--- src/rtl/varredor_teclado_pkg.sv ---
// rtl/varredor_teclado_pkg.sv - shared encodings and width helpers for the keypad scanner
package varredor_teclado_pkg;

    localparam logic [1:0] ST_SCAN     = 2'd0;
    localparam logic [1:0] ST_DEBOUNCE = 2'd1;
    localparam logic [1:0] ST_HOLD     = 2'd2;

    typedef enum logic [1:0] {
        SCAN     = ST_SCAN,
        DEBOUNCE = ST_DEBOUNCE,
        HOLD     = ST_HOLD
    } state_t;

    // Smallest r with 2**r >= value; evaluated at elaboration only.
    function automatic int clog2(input int value);
        int r;
        r = 0;
        for (int i = 0; i < 31; i++) begin
            if ((1 << i) < value) begin
                r = i + 1;
            end
        end
        return r;
    endfunction

    // Width of {row, column index}; downstream consumers size their buses with this.
    function automatic int key_code_width(input int n, input int c);
        return n + clog2(c);
    endfunction

endpackage

--- src/rtl/varredor_teclado_sincronizador_2ff.sv ---
// rtl/varredor_teclado_sincronizador_2ff.sv - two-flop synchronizer for asynchronous column lines
module sincronizador_2ff #(
    parameter int W = 4
) (
    input  logic         clk,
    input  logic         rst_n,
    input  logic [W-1:0] d,
    output logic [W-1:0] q
);

    logic [W-1:0] meta;

    // Two back-to-back stages give the first flop a full cycle to resolve.
    always_ff @(posedge clk or negedge rst_n) begin
        if (!rst_n) begin
            meta <= '0;
            q    <= '0;
        end else begin
            meta <= d;
            q    <= meta;
        end
    end

endmodule

--- src/rtl/varredor_teclado.sv ---
// rtl/varredor_teclado.sv - matrix keypad row scanner with debounce and valid/ready key output
module varredor_teclado
    import varredor_teclado_pkg::*;
#(
    parameter int N        = 2,
    parameter int C        = 4,
    parameter int SCAN_DIV = 1000,
    parameter int DEB_CNT  = 4
) (
    input  logic                           clk,
    input  logic                           rst_n,
    input  logic [C-1:0]                   col,
    output logic [N-1:0]                   a,
    output logic [key_code_width(N, C)-1:0] key_code,
    output logic                           key_valid,
    input  logic                           key_ready,
    output logic                           overrun,
    output logic                           busy
);

    localparam int CW = clog2(C);
    localparam int PW = clog2(SCAN_DIV);
    localparam int DW = clog2(DEB_CNT + 1);
    localparam logic [PW-1:0] PRESC_LAST = PW'(SCAN_DIV - 1);
    localparam logic [DW-1:0] DEB_LAST   = DW'(DEB_CNT - 1);

    logic [C-1:0]  col_s;
    logic [PW-1:0] presc;
    logic          tick;
    state_t        state;
    logic [N-1:0]  row;
    logic [CW-1:0] col_idx;
    logic [CW-1:0] low_idx;
    logic [DW-1:0] cnt;
    logic          hit;
    logic          confirm;

    sincronizador_2ff #(.W(C)) u_sync (
        .clk   (clk),
        .rst_n (rst_n),
        .d     (col),
        .q     (col_s)
    );

    assign tick = (presc == PRESC_LAST);
    assign hit  = col_s[col_idx];

    // A press is confirmed on the tick whose agreeing sample would bring the count to DEB_CNT.
    assign confirm = (state == DEBOUNCE) && tick && hit && (cnt == DEB_LAST);

    // Row dwell prescaler: one tick every SCAN_DIV cycles.
    always_ff @(posedge clk or negedge rst_n) begin
        if (!rst_n) begin
            presc <= '0;
        end else if (tick) begin
            presc <= '0;
        end else begin
            presc <= presc + 1'b1;
        end
    end

    // Lowest-numbered active column wins when several are pressed in the same row.
    always_comb begin
        low_idx = '0;
        for (int i = C - 1; i >= 0; i--) begin
            if (col_s[i]) begin
                low_idx = CW'(i);
            end
        end
    end

    // Scan/debounce/hold state machine; the row address only advances while scanning.
    always_ff @(posedge clk or negedge rst_n) begin
        if (!rst_n) begin
            state   <= SCAN;
            a       <= '0;
            row     <= '0;
            col_idx <= '0;
            cnt     <= '0;
            busy    <= 1'b0;
        end else if (tick) begin
            case (state)
                SCAN: begin
                    if (|col_s) begin
                        row     <= a;
                        col_idx <= low_idx;
                        cnt     <= DW'(1);
                        state   <= DEBOUNCE;
                        busy    <= 1'b1;
                    end else begin
                        a <= a + 1'b1;
                    end
                end
                DEBOUNCE: begin
                    if (hit) begin
                        if (cnt == DEB_LAST) begin
                            state <= HOLD;
                            cnt   <= '0;
                        end else begin
                            cnt <= cnt + 1'b1;
                        end
                    end else begin
                        state <= SCAN;
                        busy  <= 1'b0;
                        cnt   <= '0;
                        a     <= a + 1'b1;
                    end
                end
                HOLD: begin
                    if (!hit) begin
                        if (cnt == DEB_LAST) begin
                            state <= SCAN;
                            busy  <= 1'b0;
                            cnt   <= '0;
                            a     <= a + 1'b1;
                        end else begin
                            cnt <= cnt + 1'b1;
                        end
                    end else begin
                        cnt <= '0;
                    end
                end
                default: begin
                    state <= SCAN;
                    busy  <= 1'b0;
                    cnt   <= '0;
                end
            endcase
        end
    end

    // Single-entry output register; a confirmed key arriving while the slot is full is dropped.
    always_ff @(posedge clk or negedge rst_n) begin
        if (!rst_n) begin
            key_code  <= '0;
            key_valid <= 1'b0;
            overrun   <= 1'b0;
        end else begin
            overrun <= 1'b0;
            if (confirm) begin
                if (!key_valid || key_ready) begin
                    key_code  <= {row, col_idx};
                    key_valid <= 1'b1;
                end else begin
                    overrun <= 1'b1;
                end
            end else if (key_valid && key_ready) begin
                key_valid <= 1'b0;
            end
        end
    end

endmodule

--- config.mk ---
export PLATFORM = asap7
export DESIGN_NAME = varredor_teclado
export DESIGN_NICKNAME = d
export VERILOG_FILES = /design/src/rtl/varredor_teclado_pkg.sv /design/src/rtl/varredor_teclado_sincronizador_2ff.sv /design/src/rtl/varredor_teclado.sv
export SDC_FILE = /design/constraint.sdc
export NUM_CORES = 1
export LEC_CHECK = 0
export BUFFER_PORTS_ARGS = -buffer_cell BUFx2_ASAP7_75t_R
export CAP_MARGIN = 20
export CORE_MARGIN = 1
export CORE_UTILIZATION = 59
export CORNER = WC
export DETAILED_ROUTE_END_ITERATION = 6
export GPL_ROUTABILITY_DRIVEN = 0
export PLACE_DENSITY = 0.8
export SLEW_MARGIN = 20
export SYNTH_ARGS = -nofsm -noshare
export SYNTH_HDL_FRONTEND = slang
export SYNTH_HIERARCHICAL = 1
export SYNTH_MINIMUM_KEEP_SIZE = 0
export SYNTH_SLANG_ARGS = --single-unit
--- constraint.sdc ---
# times in ps, capacitances in fF
create_clock -name clk -period 569 [get_ports clk]
set_input_delay 170.7 -clock clk [delete_from_list [all_inputs] [get_ports clk]]
set_output_delay 170.7 -clock clk [all_outputs]
set_load 2 [all_outputs]
==> metrics.txt <==
status finished, final reports clean; Synthesis Warnings 33; buffer and inverter count on the worst path 0; CTS tree done; syn_area_per_cell roughly 0.16 µm²; CP required roughly 600 ps; post-route cell area between 30 and 40 µm²; TritonCTS buffer count 5; nets around 230; Post-CTS Resized 0; TritonRoute pass-1 iters 2; CTS Buffer Depth 2; critical path class reg -> reg; setup TNS 0 ps; Initial DRC Count 36; max capacitance violation total 0; dpl ws 107 ps; setup violators final 0; RSZ-0062 raised after global routing false; Post-DP HPWL a little under 300 µm; share of layout cells above drive strength 1 0.300; Startpoint Class flop; M4 routed WL approximately 33 µm; PortBufs 15; Die Span Y 8.66 µm; Worst path max stage delay roughly 130 ps; Pins Over Slew Limit 0; Slowest cell on crit path DFFASRHQNx1; Global Route Usage Sum 0.0694; M3 routed WL ~200 µm; WL M2 143 µm; Final WS setup around 100 ps; FF+latch count, synth 36; residual DRC count 0; worst slew pin tran between 100 and 150 ps; Avg WL per Cell approximately 1.4 µm; H-tree levels 2; Lkg Pwr about 320 nW; CP Capture Type flop; f_max ~2.1 GHz; final cycle utilization of the critical path 0.822; Max Clock Skew around 7.1 ps; Synth cell types 30; Post-Syn Instances about 170; Ports 16; final wirelength between 300 and 400 µm; Reg clk slew, reported paths between 40 and 50 ps; clk sink count 36; Clock Latency Late Sink approximately 75 ps; post-layout min period approximately 470 ps; Post-CTS Repair Setup Buffers 0; Hold WC Path Type reg -> reg; CTS root buf BUFx2; core area about 43 µm²; CP cell instances OR3x1 -> OR5x1 -> OR4x1 -> AOI21x1; CP Max Fanout 10; cell family with the largest share of critical-path delay simple AND/OR/NAND/NOR gates; DP Area 29.8 µm²; number of hold buffers added after cts 0; Rel. slew slack 0.658; via count approximately 1,600; vias in the first global route roughly 1,500; main flop type after synthesis DFFASRHQNx1; largest net degree at the start of global routing 37; async set-or-reset flop fraction in the synthesized netlist 1.00; Routed Antenna Nets 0; Die W ~8.7 µm; PwrDens 2490 nW/µm²; Post-Syn Area 26.1 µm²; post-synthesis sequential area ratio 0.522; Max IR drop VDD 636 µV; first-pass GRT wire length 668 µm; CP arrival 512 ps; Initial Util 0.612; Area growth, synth to finish 18.2%; DR vias/cell 5.92; gr ovfl total 0; num rows 24; die area between 70 and 80 µm²; Fin. Hold Viols 0; Diodes inserted 0
## cell usage in the layout, fill, tap and decap left out, drive strengths merged, types with 2 or more instances in the layout
cell,instances
OA21,6
TIEHI,36
OAI21,3
AOI21,4
AO21,9
INV,30
OA211,2
OR2,4
XOR2,3
AND3,9
NAND2,6
OA22,2
NOR2,5
AO211,2
OR5,2
OR4,6
XNOR2,3
AND4,4
BUF,25
OR3,6
DFFASRHQN,36
AND2,11
AOI211,5
## kinds of logic after synthesis
| group | Yosys count | share of synthesized area |
|---|---|---|
| simple gates | 54 | 0.191 |
| xor+xnor | 6 | 0.0368 |
| buf+inv | 33 | 0.0708 |
| other cells | 2 | 0.00335 |
| compound gates | 36 | 0.176 |
| flops | 36 | 0.522 |
## report_power, final
| part | switching, mW | internal (mW) |
|---|---|---|
| Clock | 0.0172 | 0.0143 |
| Combinational | 0.00369 | 0.00187 |
| Sequential | 0.000495 | 0.0390 |
## synthesized netlist by cell type, drive strengths merged, types with 3 or more instances
library cell,n,area [µm²]
DFFASRHQN,36,13.6
INV,30,1.55
AND2,11,0.962
AND3,9,0.787
AO21,9,0.787
NAND2,6,0.525
OA21,6,0.612
OR3,6,0.525
OR4,6,0.612
AOI211,5,0.875
NOR2,5,0.437
AND4,4,0.408
AOI21,4,0.467
OR2,4,0.350
BUF,3,0.306
OAI21,3,0.350
XNOR2,3,0.481
XOR2,3,0.481
## stage by stage
step,power [mW],instances,utilization,hold slack (ps)
after floorplan,0.0440,201,-,74.3
after global placement,0.0458,261,0.698,75.8
after detailed placement,0.0459,261,0.698,76.4
after CTS,0.0768,269,0.714,70.7
after global routing,0.0795,271,0.724,73.2
final,0.0769,271,0.724,69.1
## final timing paths
path / startpoint / end / slack [ps] / cells after the start
max: presc[0] / key_code[3] / 102 / 4
min in group asynchronous: rst_n / key_code[3] / 82 / 1
min: u_sync/meta[0] / u_sync/q[0] / 69 / 1
min reg2reg: u_sync/meta[0] / u_sync/q[0] / 69 / 1
max reg2reg: presc[0] / key_code[3] / 102 / 4
max in group asynchronous: rst_n / u_sync/meta[1] / 413 / 2
## flip-flops by register name, indices dropped and copies added (netlist names)
| signal | flops |
|---|---|
| a | 2 |
| busy | 1 |
| cnt | 3 |
| col_idx | 2 |
| key_code | 4 |
| key_valid | 1 |
| overrun | 1 |
| presc | 10 |
| row | 2 |
| state | 2 |
| u_sync/meta | 4 |
| u_sync/q | 4 |
## final cells by class
class                           instances  area [µm²]
Sequential cell                        36        13.6
Fill cell                             208        11.8
Multi-Input combinational cell         96        10.6
Tie cell                               36        1.57
Inverter                               30        1.55
Timing Repair Buffer                   17        1.50
Tap cell                               48        1.40
Clock buffer                            8       0.685
## routing by layer
| metal | up-vias | global-route usage | part of all wire |
|---|---|---|---|
| M7 | - | 0 | 0 |
| M2 | 882 | 0.151 | 0.37 |
| M5 | 0 | 0.0217 | 0.018 |
| M4 | 13 | 0.0256 | 0.086 |
| M1 | 631 | - | - |
| M3 | 79 | 0.141 | 0.52 |
| M6 | 0 | 0 | 0 |
## worst register-to-register path: cells and delay by family (launching register included)
kind	cells	stage delay [ps]
flip-flops	1	126
AND/OR/NAND/NOR	3	286
AO/OA/AOI/OAI	1	26
No activity file was read; power rests on OpenSTA's default activity.
